`config.mk`:
```
export PLATFORM = asap7
export DESIGN_NAME = mem_arbiter
export DESIGN_NICKNAME = d
export VERILOG_FILES = /design/src/rtl/mem_arbiter.sv
export SDC_FILE = /design/constraint.sdc
export NUM_CORES = 1
export LEC_CHECK = 0
export BUFFER_PORTS_ARGS = -buffer_cell BUFx2_ASAP7_75t_R
export CORE_MARGIN = 0.5
export CORE_UTILIZATION = 55
export CORNER = TC
export DETAILED_ROUTE_END_ITERATION = 10
export PLACE_DENSITY = 0.92
export SYNTH_ARGS = -nofsm -noshare
export SYNTH_HDL_FRONTEND = slang
export SYNTH_SLANG_ARGS = --single-unit
```
`constraint.sdc`:
```
# times in ps, capacitances in fF
create_clock -name clk -period 581 [get_ports clk]
set_input_delay 29.05 -clock clk [delete_from_list [all_inputs] [get_ports clk]]
set_output_delay 29.05 -clock clk [all_outputs]
set_load 0.5 [all_outputs]
```
`src/rtl/mem_arbiter.sv`:
```
// Arbitrates the I-cache and D-cache miss engines onto one fixed-latency line memory port.
// Define MEM_ARB_ROUND_ROBIN_EN to alternate conflict winners instead of fixed D priority.
module mem_arbiter #(
  parameter int unsigned WORD_SIZE  = 16,
  parameter int unsigned FETCH_SIZE = 64,
  parameter int unsigned LATENCY    = 4
) (
  input  logic                  clk,
  input  logic                  reset_n,
  input  logic                  i_req,
  input  logic [WORD_SIZE-1:0]  i_addr,
  output logic [FETCH_SIZE-1:0] i_rdata,
  output logic                  i_done,
  input  logic                  d_req_read,
  input  logic                  d_req_write,
  input  logic [WORD_SIZE-1:0]  d_addr,
  input  logic [FETCH_SIZE-1:0] d_wdata,
  output logic [FETCH_SIZE-1:0] d_rdata,
  output logic                  d_done,
  output logic                  m_readM,
  output logic                  m_writeM,
  output logic [WORD_SIZE-1:0]  m_addressM,
  output logic [FETCH_SIZE-1:0] m_wdata,
  input  logic [FETCH_SIZE-1:0] m_rdata,
  output logic [15:0]           i_grant_cnt,
  output logic [15:0]           d_grant_cnt,
  output logic [15:0]           conflict_cnt
);

  typedef enum logic [2:0] {IDLE, I_ACC, D_ACC, I_DONE, D_DONE} state_t;
  typedef enum logic {GRANT_I, GRANT_D} grant_t;

  localparam logic [3:0] CNT_INIT = 4'(LATENCY - 1);

  state_t     state, state_next;
  grant_t     last_grant;
  logic [3:0] cnt;
  logic       d_any, prefer_d, d_wins, acc_last;
  logic       grant_i, grant_d, conflict;

  always_comb begin
    d_any      = d_req_read | d_req_write;
    prefer_d   = (last_grant == GRANT_I);
`ifdef MEM_ARB_ROUND_ROBIN_EN
    d_wins     = prefer_d;
`else
    // Fixed D priority; last_grant is still maintained for the round-robin build.
    d_wins     = prefer_d | 1'b1;
`endif
    acc_last   = (cnt == '0);
    state_next = state;
    grant_i    = 1'b0;
    grant_d    = 1'b0;
    conflict   = 1'b0;
    case (state)
      IDLE: begin
        conflict = i_req & d_any;
        if (d_any && (!i_req || d_wins)) begin
          grant_d    = 1'b1;
          state_next = D_ACC;
        end else if (i_req) begin
          grant_i    = 1'b1;
          state_next = I_ACC;
        end
      end
      I_ACC:   if (acc_last) state_next = I_DONE;
      D_ACC:   if (acc_last) state_next = D_DONE;
      I_DONE:  if (!i_req)   state_next = IDLE;
      D_DONE:  if (!d_any)   state_next = IDLE;
      default: state_next = IDLE;
    endcase
  end

  always_ff @(posedge clk) begin
    if (!reset_n) state <= IDLE;
    else          state <= state_next;
  end

  always_ff @(posedge clk) begin
    if (!reset_n) begin
      m_readM      <= 1'b0;
      m_writeM     <= 1'b0;
      m_addressM   <= '0;
      m_wdata      <= '0;
      i_rdata      <= '0;
      d_rdata      <= '0;
      i_done       <= 1'b0;
      d_done       <= 1'b0;
      cnt          <= '0;
      last_grant   <= GRANT_I;
      i_grant_cnt  <= '0;
      d_grant_cnt  <= '0;
      conflict_cnt <= '0;
    end else begin
      i_done <= (state_next == I_DONE);
      d_done <= (state_next == D_DONE);
      if (conflict) conflict_cnt <= conflict_cnt + 16'd1;
      if (grant_i) begin
        m_readM     <= 1'b1;
        m_writeM    <= 1'b0;
        m_addressM  <= i_addr;
        m_wdata     <= '0;
        cnt         <= CNT_INIT;
        i_grant_cnt <= i_grant_cnt + 16'd1;
        last_grant  <= GRANT_I;
      end
      // Write wins when both D request lines are high.
      if (grant_d) begin
        m_readM     <= ~d_req_write;
        m_writeM    <= d_req_write;
        m_addressM  <= d_addr;
        m_wdata     <= d_req_write ? d_wdata : '0;
        cnt         <= CNT_INIT;
        d_grant_cnt <= d_grant_cnt + 16'd1;
        last_grant  <= GRANT_D;
      end
      if (state == I_ACC || state == D_ACC) begin
        if (acc_last) begin
          m_readM    <= 1'b0;
          m_writeM   <= 1'b0;
          m_addressM <= '0;
          m_wdata    <= '0;
          if (m_readM) begin
            if (state == I_ACC) i_rdata <= m_rdata;
            else                d_rdata <= m_rdata;
          end
        end else begin
          cnt <= cnt - 4'd1;
        end
      end
    end
  end

endmodule

```
==> flow_metrics.py, run 1 <==
metrics = {
    "clock_tree": {
        "clk_latency_ps": 103,
        "h-tree-depth": 1,
        "cts_tree": "built",
        "cts_resized": 0,
        "cts_setup_buffers": 0,
        "cts_buffer_depth": 3,
        "cts-root-buf": "BUFx4",
        "path_clk_slew_ps": 15,
        "cts-hold-fix-buffers": 364,
        "clock_sinks": 266,
        "cts_inserted_buffers": 30,
    },
    "power_and_ir_drop": {
        "power_density_nw_per_um2": 5940,
        "intPower_mw": 1.028,
        "switchingPower_uw": 393.7,
        "p_clk_frac": 0.296,
        "vdd_drop_max_mv": 2.063,
        "switching_share": 0.2768,
        "p_comb_frac": 0.255,
        "p_leak_nw": 236.5,
        "total_power_mw": 1.422,
        "power_frac_seq": 0.449,
    },
    "critical_path": {
        "cp_max_fo": 88,
        "r2r-end": "d_rdata[2]",
        "max_stage_delay_ps": 103,
        "worst_setup_path_start_kind": "register",
        "end_kind": "register",
        "path_delay_family": "simple AND/OR/NAND/NOR gates",
        "worstPathArrival_ps": 535,
        "reg2reg_depth": 6,
        "path_class": "reg -> reg",
        "r2r_slack_ps": 141,
        "crit_chain": "NOR2x1, NAND3x1, BUFx10, NAND2x1, OA211x2, BUFx2",
        "cp_slowest_cell": "DFFHQNx1",
        "r2r-start": "state[1]",
        "critPathBufInv": 2,
        "crit_required_ps": 676,
    },
    "synth": {
        "synth_comb_area_leader": "compound AO/OA/AOI/OAI gates",
        "ys_ff_latch": 266,
        "synth-compound-area-share": 0.2055,
        "synth_fp_nets": 1462,
        "syn_avg_cell_area_um2": 0.1303,
        "syn_area_um2": 169.0,
        "synthAdderAreaFrac": 0,
        "synth_warnings": 1,
        "ys_seq_area_frac": 0.4591,
        "synthSimpleGateAreaFrac": 0.2024,
        "ys_types": 38,
        "synth_xor_xnor_area_share": 0.008543,
        "synthCells": 1297,
    },
    "timing": {
        "period_needed_ps": 439.8,
        "hold_violations": 0,
        "timing.fmax_mhz": 2274,
        "relSlewSlack": 0.03567,
        "hold_slack_ps": 7.632,
        "worst_pin_slew_ps": 308.6,
        "finalMaxSlewViolations": 0,
        "setup_tns_ps": 0,
        "skew_ps": 7.167,
        "finalWorstSetupSlack_ps": 141.2,
        "rsz0062_at_grt": "no",
        "fin_crit_sh": 0.7570,
        "finalSetupViolCount": 0,
    },
    "grt": {
        "grt_max_degree": 182,
        "grt_pass1_vias": 15000,
        "overflow": 0,
        "grt_pass1_wl_um": 7346,
        "grt_use_total": 0.1628,
    },
    "final_layout": {
        "nFillCells": 959,
        "antennaDiodeCount": 0,
        "syn_to_final_growth_pct": 41.69,
        "finish.net_count": 2324,
        "drive_gt1_frac": 0.5782,
    },
    "placed_design": {
        "dp_hpwl_um": 2605,
        "globalplace.congestion": 0.5824,
        "port_buffers": 424,
        "dp_slack_ps": 192.8,
    },
    "detailed_routing": {
        "postRouteAntennaNets": 0,
        "drtIter0Drc": 612,
        "num_vias": 17100,
        "dr.pass1.iters": 4,
        "via_per_inst": 7.411,
        "routed_wirelength_um": 5578,
        "drc": 0,
        "wire_per_inst_um": 2.418,
    },
    "min_path": {
        "hp-start": "d_req_write",
        "worstHoldPathCells": 5,
        "min_path_type": "in -> reg",
        "whs_endpoint": "conflict_cnt[2]",
    },
    "floorplanning": {
        "die_w_um": 18.53,
        "initial_core_util": 0.5606,
        "rows": 64,
        "die_h_um": 18.53,
        "dieArea_um2": 343.3,
        "core_um2": 301.4,
        "ios": 425,
    },
    "status": {
        "outcome": "completed",
    },
    "job": {
        "cap_violations": 0,
    },
}
-- synthesized netlist by cell type (all sizes together) --
master	number	area, um^2
INV	269	11.77
DFFHQN	266	77.57
OA211	151	17.61
NAND2	139	12.22
BUF	102	9.273
AND2	82	7.173
AO32	64	7.465
AND3	27	2.493
OR3	25	2.187
AND4	20	2.041
AO21	17	1.487
OR4	17	1.735
AO221	16	2.333
OAI21	15	1.750
NOR2	14	1.225
AND5	13	2.041
OR2	9	0.7873
OR5	9	1.050
XNOR2	8	1.283
OA21	7	0.7144
AO31	6	1.400
AOI21	6	0.6998
NOR3	4	0.6415
NAND3	3	0.6124
OA31	3	0.6561
AO22	1	0.1312
AO33	1	0.1458
AOI211	1	0.1750
AOI22	1	0.1458
XOR2	1	0.1604
-- registers in the layout (all words and copies together) (netlist names), 3 cells and up --
register      count
d_rdata          64
i_rdata          64
m_wdata          64
conflict_cnt     16
d_grant_cnt      16
i_grant_cnt      16
m_addressM       16
cnt               4
state             3
-- worst reg2reg max path: cells and delay by family (launching register included) --
family,cells,stage delay (ps)
and+or+nand+nor,3,201
DFF,1,103
buffers and inverters,2,84
AOI/OAI and AO/OA,1,45
-- area by class of cell --
class / instances / area [um^2] / area share
flip-flops and latches: 266 / 77.57 / 0.3240
multi-input cells: 660 / 70.38 / 0.2940
inverters: 269 / 11.77 / 0.04915
repair buffers: 932 / 68.70 / 0.2870
well taps: 128 / 3.732 / 0.01559
clock buffers: 52 / 7.261 / 0.03033
-- worst max-delay path by stage --
stage / startpoint / end / slack [ps] / cells after the start
after floorplan: i_grant_cnt[3] / i_grant_cnt[15] / 325 / 5
after global placement: state[1] / d_grant_cnt[0] / 195 / 4
after detailed placement: state[1] / d_grant_cnt[0] / 193 / 4
after CTS: state[1] / m_addressM[14] / 183 / 5
after global routing: state[1] / d_rdata[2] / 146 / 6
final: state[1] / d_rdata[2] / 141 / 6
-- metal layers --
layer  routed length (um)  GRT usage  vias to the layer above
M7                      6   0.001985                        -
M6                      2  0.0007635                        6
M5                    363    0.04799                        8
M4                    861    0.05969                      428
M3                   2858     0.3559                     2039
M2                   1485     0.3235                     8540
M1                      -          -                     6076
-- placed cells by master, fill, tap and decap left out, types with 9 or more instances in the layout --
master and instances:
BUFx2 937, INVx1 269, DFFHQNx1 266, OA211x2 151, NAND2x1 138, AND2x2 82, AO32x1 64, BUFx8 28
OR3x1 25, AND3x1 25, AND4x1 20, OR4x1 17, AO221x1 16, AO21x1 16, OAI21x1 15, NOR2x1 14
AND5x1 10, OR2x2 9, OR5x1 9
-- cells by family after synthesis --
group	after synthesis
xor gates and xnor gates	9
AOI/OAI and AO/OA	289
buffers and inverters	371
and+or+nand+nor	362
DFF	266
-- power groups by stage --
stage / sequential [mW] / clock [mW] / combinational [mW]
2_1_floorplan: 0.646 / 0 / 0.209
3_3_place_gp: 0.652 / 0 / 0.255
3_5_place_dp: 0.653 / 0 / 0.258
4_1_cts: 0.635 / 0.411 / 0.310
5_1_grt: 0.638 / 0.434 / 0.371
6_report: 0.638 / 0.421 / 0.363
-- metrics by stage --
step | utilization | cells | cell area, um^2
after floorplan | - | 1297 | 169.0
after global placement | 0.6476 | 1753 | 195.2
after detailed placement | 0.6476 | 1753 | 195.2
after CTS | 0.7597 | 2169 | 229.0
after global routing | 0.7943 | 2307 | 239.4
final | 0.7943 | 2307 | 239.4
Power figures use the tool's default switching activity.
==> run 2, diff against run 1 <==
--- a/config.mk
+++ b/config.mk
@@ -7,10 +7,10 @@
 export LEC_CHECK = 0
 export BUFFER_PORTS_ARGS = -buffer_cell BUFx2_ASAP7_75t_R
 export CORE_MARGIN = 0.5
-export CORE_UTILIZATION = 55
+export CORE_UTILIZATION = 52
 export CORNER = TC
 export DETAILED_ROUTE_END_ITERATION = 10
-export PLACE_DENSITY = 0.92
+export PLACE_DENSITY = 0.89
 export SYNTH_ARGS = -nofsm -noshare
 export SYNTH_HDL_FRONTEND = slang
 export SYNTH_SLANG_ARGS = --single-unit
==> constraint.sdc (replaced) <==
# times in ps, capacitances in fF
create_clock -name clk -period 420 [get_ports clk]
set_input_delay 21 -clock clk [delete_from_list [all_inputs] [get_ports clk]]
set_output_delay 21 -clock clk [all_outputs]
set_load 0.5 [all_outputs]
==> run 2 against run 1 <==
  * Wire length fell by 0.13%
  * Clock skew rose by 3.7 ps
  * Sequential power rose by 38%
  * Non-clock buffer count rose by 54
  * Largest power group unchanged
  * Sequential cell count did not move
  * Final area rose by 1.8%
  * Via count rose by 0.25%
  * Core utilization fell by 3.4 points
  * Global-route usage fell by 1.1 points
  * Count of clock-buffer cells in the layout fell by 2
==> flow_metrics.py, run 2 (synthesis results as in run 1) <==
metrics = {
    "final_layout": {
        "final_cell_mix": "981 x BUFx2, 269 x INVx1, 266 x DFFHQNx1, 151 x OA211x2, 138 x NAND2x1",
        "layout_commonest_cell": "BUFx2",
        "syn_to_final_growth_pct": 44.23,
        "finish.net_count": 2378,
        "largest_registers": "d_rdata: 64 flops, i_rdata: 64 flops, m_wdata: 64 flops",
        "antennaDiodeCount": 0,
        "finish.utilization": 0.7605,
        "drive_gt1_frac": 0.5876,
    },
    "timing": {
        "fin_crit_sh": 0.8737,
        "setup_tns_ps": 0,
        "relSlewSlack": 0.3774,
        "finalMaxSlewViolations": 0,
        "timing.fmax_mhz": 2725,
        "rsz0062_at_grt": "no",
        "skew_ps": 10.92,
        "hold_violations": 0,
        "worst_pin_slew_ps": 199.2,
        "period_needed_ps": 367.0,
        "finalSetupViolCount": 0,
    },
    "power_and_ir_drop": {
        "intPower_mw": 1.433,
        "power_density_nw_per_um2": 8128,
        "p_clk_frac": 0.295,
        "p_leak_nw": 241.1,
        "vdd_drop_max_mv": 2.819,
        "p_comb_frac": 0.260,
        "switchingPower_uw": 547.5,
        "switching_share": 0.2764,
        "power_frac_seq": 0.445,
    },
    "critical_path": {
        "crit_required_ps": 508,
        "cp_max_fo": 64,
        "worst_setup_path_start_kind": "register",
        "end_kind": "register",
        "r2r-start": "state[2]",
        "path_class": "reg -> reg",
        "r2r-end": "m_wdata[32]",
        "r2r_slack_ps": 53,
        "reg2reg_depth": 6,
        "worstPathArrival_ps": 455,
    },
    "clock_tree": {
        "h-tree-depth": 1,
        "clock_sinks": 266,
        "clk_latency_ps": 104,
        "cts_tree": "built",
        "cts_resized": 0,
        "cts_buffer_depth": 3,
        "cts_inserted_buffers": 30,
        "cts-root-buf": "BUFx4",
        "path_clk_slew_ps": 18,
    },
    "detailed_routing": {
        "wire_per_inst_um": 2.358,
        "routed_wirelength_um": 5571,
        "drc": 0,
        "num_vias": 17140,
        "drtIter0Drc": 510,
        "via_per_inst": 7.253,
        "postRouteAntennaNets": 0,
        "dr.pass1.iters": 5,
    },
    "grt": {
        "grt_pass1_vias": 15010,
        "grt_pass1_wl_um": 7327,
        "overflow": 0,
        "grt_use_total": 0.1518,
        "grt_max_degree": 162,
    },
    "floorplanning": {
        "rows": 66,
        "core_um2": 320.4,
        "ios": 425,
        "dieArea_um2": 362.0,
        "die_w_um": 19.03,
        "die_h_um": 19.03,
        "initial_core_util": 0.5273,
    },
    "job": {
        "cap_violations": 0,
    },
    "min_path": {
        "whs_endpoint": "m_addressM[12]",
        "hp-start": "d_addr[12]",
        "worstHoldPathCells": 5,
        "min_path_type": "in -> reg",
    },
    "placed_design": {
        "dp_hpwl_um": 2663,
        "globalplace.congestion": 0.5944,
        "port_buffers": 424,
    },
    "status": {
        "outcome": "completed",
    },
}
run 2: cell types whose count changed in the layout (fill, tap and decap cells not counted), sizes merged:
cell	change
BUF	+52
run 2: stage by stage:
stage          instances  power, mW  worst slack [ps]  hold WS [ps]  instance area, um^2
2_1_floorplan       1297      1.182             164.4         40.40                169.0
3_3_place_gp        1764      1.260             95.87         56.76                196.1
3_5_place_dp        1764      1.266             89.00         56.85                196.1
4_1_cts             2180      1.882             75.45        -43.66                230.0
5_1_grt             2363      2.012             50.45       -0.5100                243.7
6_report            2363      1.981             53.04         4.338                243.7
run 2: cell type report:
cell class | instances | area (um^2)
multi-input combinational | 660 | 70.36
tap | 132 | 3.849
fill | 1064 | 76.73
inverter | 269 | 11.77
sequential | 266 | 77.57
clock buffer | 50 | 7.246
timing repair buffer | 986 | 72.91
run 2: what timing repair did:
item                       CTS  global route
setup endpoints to repair    0             0
hold endpoints to repair   231            77
hold buffers               366           182
setup buffers                0             0
run 2: metal layers:
metal / track usage / wire (um)
M7: 0 / 0
M6: 0 / 0
M2: 0.3025 / 1546
M4: 0.05612 / 761
M3: 0.3365 / 2935
M5: 0.03954 / 328
run 2: power by group through the flow:
| stage | combinational [mW] | sequential, mW | clock, mW |
|---|---|---|---|
| 2_1_floorplan | 0.289 | 0.893 | 0 |
| 3_3_place_gp | 0.359 | 0.901 | 0 |
| 3_5_place_dp | 0.364 | 0.902 | 0 |
| 4_1_cts | 0.432 | 0.878 | 0.572 |
| 5_1_grt | 0.528 | 0.882 | 0.602 |
| 6_report | 0.516 | 0.881 | 0.584 |
run 2: worst max-delay path by stage:
stage              startpoint  cells after the start  slack, ps               to
2_1_floorplan  i_grant_cnt[3]                      5        164  i_grant_cnt[15]
5_1_grt              state[2]                      6         50      m_wdata[32]
3_3_place_gp         state[1]                      6         96   m_addressM[12]
6_report             state[2]                      6         53      m_wdata[32]
3_5_place_dp         state[1]                      6         89    m_addressM[9]
4_1_cts              state[1]                      7         75   m_addressM[12]
run 2: worst max-delay path, cell delays in order (launching register included):
cell,delay [ps]
DFFHQNx1,89
NAND3x2,60
AO21x1,49
BUFx6f,49
AO32x1,46
BUFx2,22
AND2x2,20
==> run 3, diff against run 2 <==
--- a/config.mk
+++ b/config.mk
@@ -7,10 +7,11 @@
 export LEC_CHECK = 0
 export BUFFER_PORTS_ARGS = -buffer_cell BUFx2_ASAP7_75t_R
 export CORE_MARGIN = 0.5
-export CORE_UTILIZATION = 52
+export CORE_UTILIZATION = 55
 export CORNER = TC
 export DETAILED_ROUTE_END_ITERATION = 10
-export PLACE_DENSITY = 0.89
+export PLACE_DENSITY = 0.92
 export SYNTH_ARGS = -nofsm -noshare
 export SYNTH_HDL_FRONTEND = slang
 export SYNTH_SLANG_ARGS = --single-unit
+export TNS_END_PERCENT = 1
==> constraint.sdc (replaced) <==
# times in ps, capacitances in fF
create_clock -name clk -period 480 [get_ports clk]
set_input_delay 24 -clock clk [delete_from_list [all_inputs] [get_ports clk]]
set_output_delay 24 -clock clk [all_outputs]
set_load 0.5 [all_outputs]
==> run 3 against run 2 <==
  * The flow now finishes with violations (slew limit)
  * Clock skew is 0.58 ps lower
  * Non-clock buffer count is 51 lower
  * Combinational power is 14% lower
  * Total power down 12%
  * Fmax is 16% lower
  * Final area decreased by 1.6%
  * Count of clock-buffer cells in the layout increased by 2
  * Clock power down 8.6%
  * Core utilization grew 3.5 points
  * Register-to-register slack got worse by 12 ps
  * Critical path type unchanged
==> flow_metrics.py, run 3 (synthesis results as in run 1) <==
metrics = {
    "grt": {
        "grt_pass1_wl_um": 7476,
        "grt_use_total": 0.1648,
        "grt_max_degree": 132,
        "grt_pass1_vias": 15170,
        "overflow": 0,
    },
    "power_and_ir_drop": {
        "p_leak_nw": 236.9,
        "switchingPower_uw": 484.3,
        "vdd_drop_max_mv": 3.136,
        "switching_share": 0.2772,
        "power_density_nw_per_um2": 7285,
        "p_clk_frac": 0.306,
        "intPower_mw": 1.263,
        "power_frac_seq": 0.441,
        "p_comb_frac": 0.253,
    },
    "floorplanning": {
        "die_h_um": 18.53,
        "die_w_um": 18.53,
        "dieArea_um2": 343.3,
        "core_um2": 301.4,
        "initial_core_util": 0.5606,
        "ios": 425,
        "rows": 64,
    },
    "final_layout": {
        "finish.net_count": 2327,
        "drive_gt1_frac": 0.5792,
        "layout_commonest_cell": "BUFx2",
        "post-route-cell-area_um2": 239.8,
        "final_cell_mix": "935 x BUFx2, 269 x INVx1, 266 x DFFHQNx1, 151 x OA211x2, 138 x NAND2x1",
        "largest_registers": "d_rdata: 64 flops, i_rdata: 64 flops, m_wdata: 64 flops",
        "antennaDiodeCount": 0,
        "syn_to_final_growth_pct": 41.94,
    },
    "job": {
        "cap_violations": 0,
    },
    "timing": {
        "timing.fmax_mhz": 2279,
        "relSlewSlack": -0.1097,
        "period_needed_ps": 438.8,
        "finalSetupViolCount": 0,
        "worst_pin_slew_ps": 355.1,
        "finalMaxSlewViolations": 37,
        "hold_slack_ps": 3.842,
        "setup_tns_ps": 0,
        "rsz0062_at_grt": "no",
        "finalWorstSetupSlack_ps": 41.16,
        "hold_violations": 0,
        "skew_ps": 10.33,
        "fin_crit_sh": 0.9143,
    },
    "clock_tree": {
        "clk_latency_ps": 104,
        "cts_resized": 0,
        "path_clk_slew_ps": 18,
        "cts_inserted_buffers": 30,
        "clock_sinks": 266,
        "cts_setup_buffers": 0,
        "h-tree-depth": 1,
        "cts-root-buf": "BUFx4",
        "cts-hold-fix-buffers": 364,
        "cts_tree": "built",
        "cts_buffer_depth": 3,
    },
    "detailed_routing": {
        "wire_per_inst_um": 2.428,
        "num_vias": 17210,
        "drtIter0Drc": 561,
        "dr.pass1.iters": 7,
        "routed_wirelength_um": 5613,
        "via_per_inst": 7.444,
        "drc": 0,
        "postRouteAntennaNets": 0,
    },
    "critical_path": {
        "end_kind": "register",
        "crit_end": "i_rdata[42]",
        "cp_max_fo": 128,
        "worstPathArrival_ps": 528,
        "worst_setup_path_start_kind": "register",
        "reg2reg_depth": 6,
        "crit_required_ps": 569,
        "r2r_slack_ps": 41,
        "r2r-start": "state[2]",
        "r2r-end": "i_rdata[42]",
        "path_class": "reg -> reg",
        "crit_start": "state[2]",
    },
    "placed_design": {
        "placed_area_um2": 195.4,
        "globalplace.congestion": 0.5883,
        "dp_slack_ps": 114.4,
        "port_buffers": 424,
        "dp_hpwl_um": 2623,
    },
    "min_path": {
        "min_path_type": "in -> reg",
    },
    "status": {
        "outcome": "complete, but fails checks",
        "violations": "slew limit",
    },
}
run 3: final cells by class:
type / instances / area (um^2)
clock buffer: 52 / 7.611
clock inverter: 2 / 0.1458
fill: 969 / 61.56
inverter: 269 / 11.77
multi-input combinational: 660 / 70.38
sequential: 266 / 77.57
tap: 128 / 3.732
timing repair buffer: 935 / 68.64
run 3: worst max-delay path, stage by stage, from the launching register on:
cell and delay [ps]:
DFFHQNx1 94, AND5x2 57, NAND3x1 14, BUFx10 39
NAND2x1 55, OA211x2 37, BUFx2 21
run 3: worst min-delay path by stage:
| stage | from | endpoint | depth (start not counted) |
|---|---|---|---|
| after floorplan | m_rdata[0] | d_rdata[0] | 1 |
| after global placement | d_grant_cnt[8] | d_grant_cnt[8] | 1 |
| after detailed placement | d_grant_cnt[8] | d_grant_cnt[8] | 1 |
| after CTS | d_wdata[3] | m_wdata[3] | 3 |
| after global routing | m_rdata[12] | i_rdata[12] | 5 |
| final | m_rdata[27] | d_rdata[27] | 5 |
run 3: power by group through the flow:
stage	Sequential (mW)	Clock [mW]	Combinational (mW)
5_1_grt	0.772	0.552	0.450
6_report	0.771	0.534	0.442
3_5_place_dp	0.790	0	0.315
3_3_place_gp	0.789	0	0.311
2_1_floorplan	0.782	0	0.253
4_1_cts	0.769	0.523	0.377
run 3: layer usage:
layer | vias up | track usage | wire, um
M7 | - | 0 | 0
M6 | 0 | 0 | 0
M5 | 0 | 0.05133 | 382
M4 | 435 | 0.05855 | 868
M3 | 2093 | 0.3528 | 2864
M2 | 8599 | 0.3375 | 1497
M1 | 6083 | - | -
run 3: metrics by stage:
| step | util | cells | total power, mW |
|---|---|---|---|
| floorplan | - | 1297 | 1.035 |
| global placement | 0.6484 | 1755 | 1.101 |
| detailed placement | 0.6484 | 1755 | 1.105 |
| CTS | 0.7621 | 2173 | 1.669 |
| global route | 0.7958 | 2312 | 1.774 |
| finish | 0.7958 | 2312 | 1.747 |
